File: src/rtl/rcc_div_pkg.sv
// Shared types for the RCC divider switch controller: FSM states, the
// divider select encoding and the request normalization rule.
package rcc_div_pkg;

  localparam int CNT_W   = 11;
  localparam int CNT_MAX = 2047;

  typedef enum logic [1:0] {
    ST_IDLE     = 2'd0,
    ST_GATE_OFF = 2'd1,
    ST_SWITCH   = 2'd2,
    ST_GATE_ON  = 2'd3
  } state_t;

  // Divider select codes; every code with bit3 clear means divide-by-1.
  typedef enum logic [3:0] {
    SEL_DIV1   = 4'b0000,
    SEL_DIV2   = 4'b1000,
    SEL_DIV4   = 4'b1001,
    SEL_DIV8   = 4'b1010,
    SEL_DIV16  = 4'b1011,
    SEL_DIV64  = 4'b1100,
    SEL_DIV128 = 4'b1101,
    SEL_DIV256 = 4'b1110,
    SEL_DIV512 = 4'b1111
  } div_sel_e;

  function automatic logic [3:0] normalize_sel(input logic [3:0] sel);
    return sel[3] ? sel : SEL_DIV1;
  endfunction

  function automatic logic cyc_param_ok(input int value);
    return (value >= 1) && (value <= CNT_MAX);
  endfunction

endpackage

File: src/rtl/rcc_div_switch_ctrl_if.sv
// Request handshake and divider/gate control bundle between a requester
// (master) and the switch controller (slave).
interface rcc_div_switch_ctrl_if;

  logic       testmode;
  logic       req_valid;
  logic [3:0] req_sel;
  logic       req_ready;
  logic [3:0] div_sel;
  logic       gate_en;
  logic       busy;
  logic       done;

  modport master (
    output testmode,
    output req_valid,
    output req_sel,
    input  req_ready,
    input  div_sel,
    input  gate_en,
    input  busy,
    input  done
  );

  modport slave (
    input  testmode,
    input  req_valid,
    input  req_sel,
    output req_ready,
    output div_sel,
    output gate_en,
    output busy,
    output done
  );

endinterface

File: src/rtl/rcc_div_wait_cnt.sv
// 11-bit load/decrement wait counter; holds at zero rather than wrapping.
module rcc_div_wait_cnt
  import rcc_div_pkg::*;
(
  input  logic             i_clk,
  input  logic             rst,
  input  logic             load,
  input  logic             dec,
  input  logic [CNT_W-1:0] load_val,
  output logic             zero
);

  logic [CNT_W-1:0] count_reg;
  logic [CNT_W-1:0] count_next;

  always_comb begin
    count_next = count_reg;
    if (load) begin
      count_next = load_val;
    end else if (dec && (count_reg != '0)) begin
      count_next = count_reg - 1'b1;
    end
  end

  always_ff @(posedge i_clk) begin
    if (rst) begin
      count_reg <= '0;
    end else begin
      count_reg <= count_next;
    end
  end

  assign zero = (count_reg == '0);

endmodule

File: src/rtl/rcc_div_switch_ctrl.sv
// Sequences a clock divider ratio change: close the downstream gate, wait,
// switch div_sel, wait for the new ratio to settle, reopen the gate.
module rcc_div_switch_ctrl
  import rcc_div_pkg::*;
#(
  parameter int OFF_CYC    = 4,
  parameter int SETTLE_CYC = 1040
) (
  input  logic                  i_clk,
  input  logic                  rst,
  rcc_div_switch_ctrl_if.slave  bus
);

  if (!cyc_param_ok(OFF_CYC)) begin : g_bad_off_cyc
    $error("rcc_div_switch_ctrl: OFF_CYC must be in 1..2047");
  end
  if (!cyc_param_ok(SETTLE_CYC)) begin : g_bad_settle_cyc
    $error("rcc_div_switch_ctrl: SETTLE_CYC must be in 1..2047");
  end

  localparam logic [CNT_W-1:0] OFF_LOAD    = CNT_W'(OFF_CYC - 1);
  localparam logic [CNT_W-1:0] SETTLE_LOAD = CNT_W'(SETTLE_CYC - 1);

  state_t     state_reg,   state_next;
  logic [3:0] div_sel_reg, div_sel_next;
  logic [3:0] sel_cap_reg, sel_cap_next;
  logic       gate_en_reg, gate_en_next;
  logic       done_reg,    done_next;
  logic       ready_reg;
  logic       busy_reg;

  logic             handshake;
  logic [3:0]       sel_norm;
  logic             cnt_load;
  logic             cnt_dec;
  logic [CNT_W-1:0] cnt_load_val;
  logic             cnt_zero;

  assign handshake = bus.req_valid && ready_reg;
  assign sel_norm  = normalize_sel(bus.req_sel);

  rcc_div_wait_cnt u_wait_cnt (
    .i_clk    (i_clk),
    .rst      (rst),
    .load     (cnt_load),
    .dec      (cnt_dec),
    .load_val (cnt_load_val),
    .zero     (cnt_zero)
  );

  always_comb begin
    state_next   = state_reg;
    div_sel_next = div_sel_reg;
    sel_cap_next = sel_cap_reg;
    gate_en_next = gate_en_reg;
    done_next    = 1'b0;
    cnt_load     = 1'b0;
    cnt_dec      = 1'b0;
    cnt_load_val = '0;

    case (state_reg)
      ST_IDLE: begin
        if (handshake) begin
          if (sel_norm == div_sel_reg) begin
            done_next = 1'b1;
          end else if (bus.testmode) begin
            // Bypass: switch in place with the gate left open.
            div_sel_next = sel_norm;
            done_next    = 1'b1;
          end else begin
            state_next   = ST_GATE_OFF;
            gate_en_next = 1'b0;
            sel_cap_next = sel_norm;
            cnt_load     = 1'b1;
            cnt_load_val = OFF_LOAD;
          end
        end
      end

      ST_GATE_OFF: begin
        if (cnt_zero) begin
          state_next   = ST_SWITCH;
          div_sel_next = sel_cap_reg;
          cnt_load     = 1'b1;
          cnt_load_val = SETTLE_LOAD;
        end else begin
          cnt_dec = 1'b1;
        end
      end

      ST_SWITCH: begin
        if (cnt_zero) begin
          state_next   = ST_GATE_ON;
          gate_en_next = 1'b1;
          done_next    = 1'b1;
        end else begin
          cnt_dec = 1'b1;
        end
      end

      ST_GATE_ON: begin
        state_next = ST_IDLE;
      end

      default: begin
        state_next = ST_IDLE;
      end
    endcase
  end

  // ready/busy are registered from the next state so req_valid never
  // reaches req_ready combinationally.
  always_ff @(posedge i_clk) begin
    if (rst) begin
      state_reg   <= ST_IDLE;
      div_sel_reg <= SEL_DIV1;
      sel_cap_reg <= SEL_DIV1;
      gate_en_reg <= 1'b1;
      done_reg    <= 1'b0;
      ready_reg   <= 1'b1;
      busy_reg    <= 1'b0;
    end else begin
      state_reg   <= state_next;
      div_sel_reg <= div_sel_next;
      sel_cap_reg <= sel_cap_next;
      gate_en_reg <= gate_en_next;
      done_reg    <= done_next;
      ready_reg   <= (state_next == ST_IDLE);
      busy_reg    <= (state_next != ST_IDLE);
    end
  end

  assign bus.req_ready = ready_reg;
  assign bus.div_sel   = div_sel_reg;
  assign bus.gate_en   = gate_en_reg;
  assign bus.busy      = busy_reg;
  assign bus.done      = done_reg;

endmodule

File: src/flat_wrapper.sv
// flat-port wrapper written by rule: the top's interface ports become plain ports
module rcc_div_switch_ctrl_flat import rcc_div_pkg::*;
#(
  parameter int OFF_CYC    = 4,
  parameter int SETTLE_CYC = 1040
)
  (i_clk, rst, bus_testmode, bus_req_valid, bus_req_sel, bus_req_ready, bus_div_sel, bus_gate_en, bus_busy, bus_done);
  rcc_div_switch_ctrl_if bus_i ();
  input  logic i_clk;
  input  logic rst;
  input wire logic [$bits(bus_i.testmode)-1:0] bus_testmode;
  input wire logic [$bits(bus_i.req_valid)-1:0] bus_req_valid;
  input wire logic [$bits(bus_i.req_sel)-1:0] bus_req_sel;
  output wire logic [$bits(bus_i.req_ready)-1:0] bus_req_ready;
  output wire logic [$bits(bus_i.div_sel)-1:0] bus_div_sel;
  output wire logic [$bits(bus_i.gate_en)-1:0] bus_gate_en;
  output wire logic [$bits(bus_i.busy)-1:0] bus_busy;
  output wire logic [$bits(bus_i.done)-1:0] bus_done;
  assign bus_i.testmode = bus_testmode;
  assign bus_i.req_valid = bus_req_valid;
  assign bus_i.req_sel = bus_req_sel;
  assign bus_req_ready = bus_i.req_ready;
  assign bus_div_sel = bus_i.div_sel;
  assign bus_gate_en = bus_i.gate_en;
  assign bus_busy = bus_i.busy;
  assign bus_done = bus_i.done;
  rcc_div_switch_ctrl #(.OFF_CYC(OFF_CYC), .SETTLE_CYC(SETTLE_CYC)) u_core (.i_clk(i_clk), .rst(rst), .bus(bus_i));
endmodule
File: config.mk
export PLATFORM = ihp-sg13g2
export DESIGN_NAME = rcc_div_switch_ctrl_flat
export DESIGN_NICKNAME = d
export VERILOG_FILES = /design/src/rtl/rcc_div_pkg.sv /design/src/rtl/rcc_div_switch_ctrl_if.sv /design/src/rtl/rcc_div_wait_cnt.sv /design/src/rtl/rcc_div_switch_ctrl.sv /design/src/flat_wrapper.sv
export SDC_FILE = /design/constraint.sdc
export NUM_CORES = 1
export LEC_CHECK = 0
export BUFFER_PORTS_ARGS = -buffer_cell sg13g2_buf_2
export CAP_MARGIN = 10
export CORE_UTILIZATION = 42
export CTS_CLUSTER_SIZE = 4
export DETAILED_ROUTE_END_ITERATION = 10
export SLEW_MARGIN = 20
export SYNTH_ARGS = -nofsm -noshare
export SYNTH_HDL_FRONTEND = slang
export SYNTH_SLANG_ARGS = --single-unit
export TNS_END_PERCENT = 1
File: constraint.sdc
create_clock -name i_clk -period 1.3 [get_ports i_clk]
set_input_delay 0.195 -clock i_clk [delete_from_list [all_inputs] [get_ports i_clk]]
set_output_delay 0.195 -clock i_clk [all_outputs]
set_load 0.01 [all_outputs]
==> metrics.cfg, run 1 <==
[grt]
grt_max_degree=9
use_metal4_pct=0.188
grt_busiest_layer=Metal2
use_metal2_pct=12.9
grt_pass1_vias=1262
grt_pass1_wl_um=7390
metal3_usage_pct=8.45
antenna_found_initial=0
gr-total-overflow=0
grt_util_all_layers_pct=5.26

[die]
die_y_um=114
coreArea_um2=5910
tap_cells=0
start_util_pct=44.0
placementRows=20
design.die.area_um2=12900
fp.dieW_um=114
io_pins=16

[finish]
syn_to_final_growth_pct=21.0
drive_gt1_share_pct=13.6
fin_nets=235
largest_reg_flops=11
diodes=0
post-route-util_pct=53.3

[timing]
tightest_slew_ps=280
setup_violations=0
tns_ps=0
drv_fanout=0
fmax_mhz=783
finalHoldViolCount=0
relSlewSlack_pct=88.8
finalMaxSlewViolations=0
finalCritPeriodShare_pct=98.2
layout_setup_ws_ps=23.5
fin_skew_ps=5.27
min_period_ps=1280
rsz0062_at_grt=yes

[place]
dp_slack_ps=18.3
gp_routability_congestion=0.466
hpwlAfterDp_um=3630
numPortBuffers=15

[yosys]
synthCells=158
yosys-top-cells-area=dfrbpq_1, a21oi_1, a21o_1, o21ai_1, nand2_1
netlist_area_um2=2610
ys_seq_area_share_pct=47.0
ys_ff_latch=25
synth.top_cell.area_share_pct=47.0
avgSynthCellArea_um2=16.5
synth.distinct_cells=32
synth_top_cell_by_area=dfrbpq_1
synth_common_cells=dfrbpq_1, a21oi_1, nand2_1, o21ai_1, a21o_1
yosys_warnings=1
synthFlopType=dfrbpq_1
synth.most_common_cell=dfrbpq_1

[pwr]
peakVddDrop_mv=9.95
p_per_area_nw_per_um2=1090
p_leak_uw=0.180
p_total_uw=3430

[detailed_routing]
drc=0
drt_wl_total_um=4700
detail_route.vias_per_cell=5.75
drtAntennaViolNets=0
drtIter0Drc=101
wire_per_inst_um=20.6
drt_pass1_iterations=4
vias=1310

[cts]
cts_tree=built
numCtsBuffers=5
htree_levels=2
clk_path_buf_depth=2
root_buffer=buf_4
cts_sinks=25
cts.reportedPaths.clkPinSlew_ps=50
clock_latency_ps=200

[critical_path]
arrival_ps=1360
max_stage_delay_ps=270
startpoint_type=flop
crit_family=simple AND/OR/NAND/NOR gates
endpoint_kind=flop
crit_start=u_core.u_wait_cnt.count_reg[6]
cp_slowest_cell=or4_2
crit_buf_inv=1
path_cells=or4_2 -> nor4_2 -> nand2_2 -> a221oi_1 -> buf_2 -> a21o_1
worstReg2RegStart=u_core.u_wait_cnt.count_reg[6]
critPathRequiredTime_ps=1380
path_max_fanout=4
setup.worst_path.class=flop to flop

[worst_hold_path]
hp-start=rst
hp-class=primary input to flop

[flow_run]
cap_viol_max_count=0

[status]
status=finished, final reports clean

## per-stage QoR
step                hold slack [ps]  area (µm²)  cells
global route                    161        3150    228
global placement                305        3020    215
detailed placement              302        3020    215
CTS                             152        3100    223
floorplan                       279        2780    182
finish                          168        3150    228
## timing repair
item / 4_1_cts / 5_1_grt
hold buffers: 0 / 0
setup buffers: 0 / 5
setup endpoints to repair: 3 / 8
pin swaps: 1 / 6
gates resized for setup: 0 / 3
## power breakdown
part / internal, µW / switching [µW]
logic: 777 / 890
clock network: 149 / 171
registers: 1360 / 84.7
total: 2280 / 1150
## metal layers
| layer | routed length, µm | share of wire, % |
|---|---|---|
| Metal4 | 292 | 6.2 |
| Metal2 | 2410 | 51 |
| Metal5 | 0 | 0 |
| Metal3 | 1990 | 42 |
## cell usage in the layout (no fill, tap or decap), types with 4 or more instances in the layout
master and count:
buf_1 27, tiehi 25, dfrbpq_1 24, a21oi_1 20, buf_2 17, nand2_1 14
o21ai_1 12, a21o_1 9, nand2b_1 8, nand3_1 6, buf_4 6, inv_1 5
nor2_1 5, nor3_1 5, nand4_1 5, nor2b_1 4, mux2_1 4
## final cells by class
cell class,instances,area [µm²]
inverter,2,10.9
multi-input combinational,123,1280
clock inverter,3,16.3
timing repair buffer,45,365
tie,25,181
sequential,25,1230
clock buffer,5,72.6
fill,369,2760
## worst register-to-register path, stage by stage, from the launching register on
cell	delay, ps
dfrbpq_2	200
or4_2	270
nor4_2	190
nand2_2	90
a221oi_1	160
buf_2	130
a21o_1	110
## final timing paths
kind,endpoint,slack (ps),cells after the start
worst max register to register,u_core.u_wait_cnt.count_reg[7],20,6
worst min register to register,u_core.sel_cap_reg[2],320,2
worst max-delay path,u_core.u_wait_cnt.count_reg[7],20,6
worst min-delay path,u_core.u_wait_cnt.count_reg[8],170,2
## cell families (layout without fill, tap and decap cells)
logic type / Yosys count / in the layout / synth area share (%)
simple gates: 67 / 67 / 25.1
buf+inv: 9 / 55 / 3.55
compound gates: 47 / 47 / 18.5
xor+xnor: 5 / 5 / 2.79
flops: 25 / 25 / 47.0
mux: 4 / 4 / 2.79
other cells: 1 / 25 / 0.279
Power figures use the tool's default switching activity.
==> inputs of run 2 (changes only) <==
--- a/config.mk
+++ b/config.mk
@@ -7,6 +7,7 @@
 export LEC_CHECK = 0
 export BUFFER_PORTS_ARGS = -buffer_cell sg13g2_buf_2
 export CAP_MARGIN = 10
+export CORE_ASPECT_RATIO = 0.7
 export CORE_UTILIZATION = 42
 export CTS_CLUSTER_SIZE = 4
 export DETAILED_ROUTE_END_ITERATION = 10
==> metrics.cfg, run 2 (same netlist as run 1, synthesis figures left out) <==
[grt]
antenna_found_initial=0
use_metal4_pct=0.104
grt_busiest_layer=Metal2
grt_pass1_wl_um=7930
grt_max_degree=9
use_metal2_pct=12.5
grt_pass1_vias=1351
gr-total-overflow=0
metal3_usage_pct=8.89
grt_util_all_layers_pct=5.29

[detailed_routing]
drc=0
drt_pass1_iterations=4
drt_wl_total_um=4690
detail_route.vias_per_cell=5.65
vias=1282
drtAntennaViolNets=0
drtIter0Drc=123
wire_per_inst_um=20.7

[critical_path]
r2r_setup_slack_ps=8
crit_start=u_core.u_wait_cnt.count_reg[4]
worstReg2RegStart=u_core.u_wait_cnt.count_reg[4]
ff2ff_path_depth=5
setup.worst_path.class=flop to flop
path_max_fanout=4
critPathRequiredTime_ps=1370
arrival_ps=1370
reg2reg_to=u_core.u_wait_cnt.count_reg[5]
crit_end=u_core.u_wait_cnt.count_reg[5]
endpoint_kind=flop
startpoint_type=flop

[finish]
syn_to_final_growth_pct=21.0
final_cell_area_um2=3150
drive_gt1_share_pct=14.1
largest_reg_flops=11
fin_nets=234
layout_common_cells=buf_1, dfrbpq_1, tiehi
diodes=0
fin_cells=227

[cts]
numCtsBuffers=5
root_buffer=buf_4
clk_path_buf_depth=2
cts_sinks=25
cts_tree=built
cts.reportedPaths.clkPinSlew_ps=50
htree_levels=2
clock_latency_ps=200

[timing]
fin_skew_ps=7.03
min_period_ps=1290
tightest_slew_ps=301
finalHoldViolCount=0
finalMaxSlewViolations=0
drv_fanout=0
finalCritPeriodShare_pct=99.4
fmax_mhz=774
setup_violations=0
hold_ws_ps=213
rsz0062_at_grt=yes
relSlewSlack_pct=88.0
layout_setup_ws_ps=7.58

[status]
status=finished, final reports clean

[flow_run]
cap_viol_max_count=0

[place]
dp_slack_ps=-4.78
numPortBuffers=15
place_inst=216
gp_routability_congestion=0.444
hpwlAfterDp_um=3840
placed_area_um2=3020

[pwr]
p_leak_uw=0.188
peakVddDrop_mv=9.71
p_total_uw=3390
p_per_area_nw_per_um2=1080

[worst_hold_path]
hp-start=bus_req_sel[0]
hp-class=primary input to flop

[die]
die_y_um=101
design.die.area_um2=13000
tap_cells=0
placementRows=17
io_pins=16
fp.dieW_um=129
start_util_pct=43.3
coreArea_um2=6010

## run 2: changes by cell type in the layout (fill, tap and decap cells not counted), sizes merged
cell / before / now
buf: 50 / 49
## run 2: per-stage QoR
step                      util, %  setup TNS (ps)
after floorplan                 -               0
final                        52.4               0
after detailed placement     50.3           -4.78
after CTS                    52.2          -0.951
after global placement       50.3               0
after global routing         52.4            -476
## run 2: where the power goes
part | total (µW) | switching, µW | internal, µW
Combinational | 1640 | 913 | 727
Clock | 316 | 167 | 149
Sequential | 1430 | 79.2 | 1360
## run 2: worst max-delay path, stage by stage, from the launching register on
cell      delay (ps)
dfrbpq_1         180
or4_2            280
nor4_2           140
nand2_2          100
a221oi_1         280
a21o_1           180
## run 2: how the worst min path moves through the flow
stage	to	slack (ps)	cells after the start
2_1_floorplan	u_core.u_wait_cnt.count_reg[2]	280	2
3_3_place_gp	u_core.u_wait_cnt.count_reg[2]	300	2
3_5_place_dp	u_core.sel_cap_reg[2]	310	2
4_1_cts	u_core.sel_cap_reg[0]	200	3
5_1_grt	u_core.sel_cap_reg[0]	200	3
6_report	u_core.sel_cap_reg[0]	210	3
## run 2: final cells by class
| class | instances | area, µm² |
|---|---|---|
| inverters | 2 | 10.9 |
| tie cells | 25 | 181 |
| fillers | 364 | 2860 |
| clock inverters | 3 | 16.3 |
| clock buffers | 5 | 72.6 |
| flip-flops and latches | 25 | 1220 |
| multi-input cells | 123 | 1290 |
| repair buffers | 44 | 359 |
## run 2: timing repair
action / 4_1_cts / 5_1_grt
pin swaps: 2 / 6
setup buffers: 2 / 1
hold buffers: 0 / 0
resized for setup: 0 / 2
cloned: 0 / 0
endpoints found under the setup margin: 8 / 15
## run 2: metal layers
metal / wire, µm / part of all wire [%]
Metal5: 0 / 0
Metal2: 2480 / 53
Metal3: 2140 / 46
Metal4: 69 / 1.5
==> inputs of run 3 (changes only) <==
--- a/config.mk
+++ b/config.mk
@@ -9,8 +9,10 @@
 export CAP_MARGIN = 10
 export CORE_ASPECT_RATIO = 0.7
 export CORE_UTILIZATION = 42
+export CTS_CLUSTER_DIAMETER = 40
 export CTS_CLUSTER_SIZE = 4
 export DETAILED_ROUTE_END_ITERATION = 10
+export PLACE_DENSITY = 0.71
 export SLEW_MARGIN = 20
 export SYNTH_ARGS = -nofsm -noshare
 export SYNTH_HDL_FRONTEND = slang
==> metrics.cfg, run 3 (same netlist as run 1, synthesis figures left out) <==
[timing]
setup_violations=0
fmax_mhz=802
finalCritPeriodShare_pct=95.9
finalHoldViolCount=0
finalMaxSlewViolations=0
tns_ps=0
rsz0062_at_grt=yes
min_period_ps=1250
drv_fanout=0
fin_skew_ps=4.27
tightest_slew_ps=228
relSlewSlack_pct=90.9

[flow_run]
cap_viol_max_count=0

[worst_hold_path]
hp-class=primary input to flop

[place]
numPortBuffers=15
placed_area_um2=3010
gp_routability_congestion=0.436
hpwlAfterDp_um=3770

[finish]
fin_nets=230
final_common_cell=tiehi
final_cell_area_um2=3120
diodes=0
syn_to_final_growth_pct=19.6
layout_common_cells=tiehi, dfrbpq_1, buf_1
largest_reg_flops=11
drive_gt1_share_pct=14.3

[critical_path]
critPathRequiredTime_ps=1380
arrival_ps=1320
path_max_fanout=4
startpoint_type=flop
cp_slowest_cell=or4_2
path_cells=or4_2 -> nor4_2 -> nand2_2 -> a221oi_1 -> buf_2 -> a21o_1
setup.worst_path.class=flop to flop
max_stage_delay_ps=280
endpoint_kind=flop

[cts]
cts_hold_buf=0
cts_tree=built
clk_path_buf_depth=2
htree_levels=2
cts.reportedPaths.clkPinSlew_ps=50
numCtsBuffers=5
root_buffer=buf_4
clock_latency_ps=190
cts_sinks=25

[detailed_routing]
drt_pass1_iterations=4
detail_route.vias_per_cell=5.55
drc=0
drtAntennaViolNets=0
drt-metal2-wl_um=2450
drt_wl_total_um=4620
wire_per_inst_um=20.7
metal3_length_um=2120
metal4WireLength_um=50
vias=1237
drtIter0Drc=78

[pwr]
clock_power_share_pct=9.3
p_seq_share_pct=43.3
peakVddDrop_mv=7.35
p_sw_uw=1130
p_per_area_nw_per_um2=1070
sw_frac_of_total_pct=34.0
p_leak_uw=0.190
p_comb_share_pct=47.4
p_int_uw=2200

[grt]
grt_util_all_layers_pct=5.22
antenna_found_initial=0
gr-total-overflow=0
grt_max_degree=9
grt_pass1_wl_um=7840
grt_pass1_vias=1328

[die]
start_util_pct=43.3
io_pins=16
placementRows=17
die_y_um=101
tap_cells=0
fp.dieW_um=129
coreArea_um2=6010
design.die.area_um2=13000

[status]
status=finished, final reports clean

-- run 3: worst paths after layout --
check        slack, ps                        endpoint                      startpoint  cells after the start
min                190             u_core.state_reg[1]                             rst                      2
max reg2reg         50  u_core.u_wait_cnt.count_reg[4]  u_core.u_wait_cnt.count_reg[4]                      6
max                 50  u_core.u_wait_cnt.count_reg[4]  u_core.u_wait_cnt.count_reg[4]                      6
min reg2reg        310           u_core.sel_cap_reg[2]           u_core.sel_cap_reg[2]                      2
-- run 3: power groups by stage --
stage / Clock (µW) / Sequential (µW) / Combinational, µW
CTS: 326 / 1440 / 1550
finish: 310 / 1440 / 1580
global placement: 0 / 1450 / 1500
floorplan: 0 / 1470 / 1120
global route: 350 / 1460 / 1770
detailed placement: 0 / 1460 / 1530
-- run 3: layer usage --
layer	vias up	global-route usage [%]	share of wire, %
Metal2	533	11.9	53
Metal5	-	0	0
Metal1	695	-	-
Metal4	0	0	1.1
Metal3	9	9.20	46
-- run 3: stage by stage --
stage               worst slack [ps]  hold slack [ps]  total power (µW)  util, %  instances
detailed placement             -46.3              303              2990     50.0        214
global placement               -31.8              300              2950     50.0        214
finish                          53.1              193              3330     51.8        223
floorplan                       6.99              279              2590        -        182
CTS                             42.8              182              3310     51.6        223
global route                   -40.0              191              3580     51.8        223
-- run 3: critical path: cells and delay by family, from the launching register on --
family,cells,cell delay [ps]
buf+inv,1,130
flops,1,180
simple gates,3,570
compound gates,2,250
-- run 3: timing repair --
action | in CTS | in global routing
resized for setup | 0 | 4
pin swaps | 1 | 5
setup endpoints to repair | 4 | 14
setup buffers | 1 | 0
-- run 3: cell type report --
cell class / count / area (µm²)
multi-input cells: 123 / 1290
tie cells: 25 / 181
repair buffers: 40 / 321
inverters: 2 / 10.9
flip-flops and latches: 25 / 1230
fillers: 369 / 2900
clock buffers: 5 / 72.6
clock inverters: 3 / 16.3
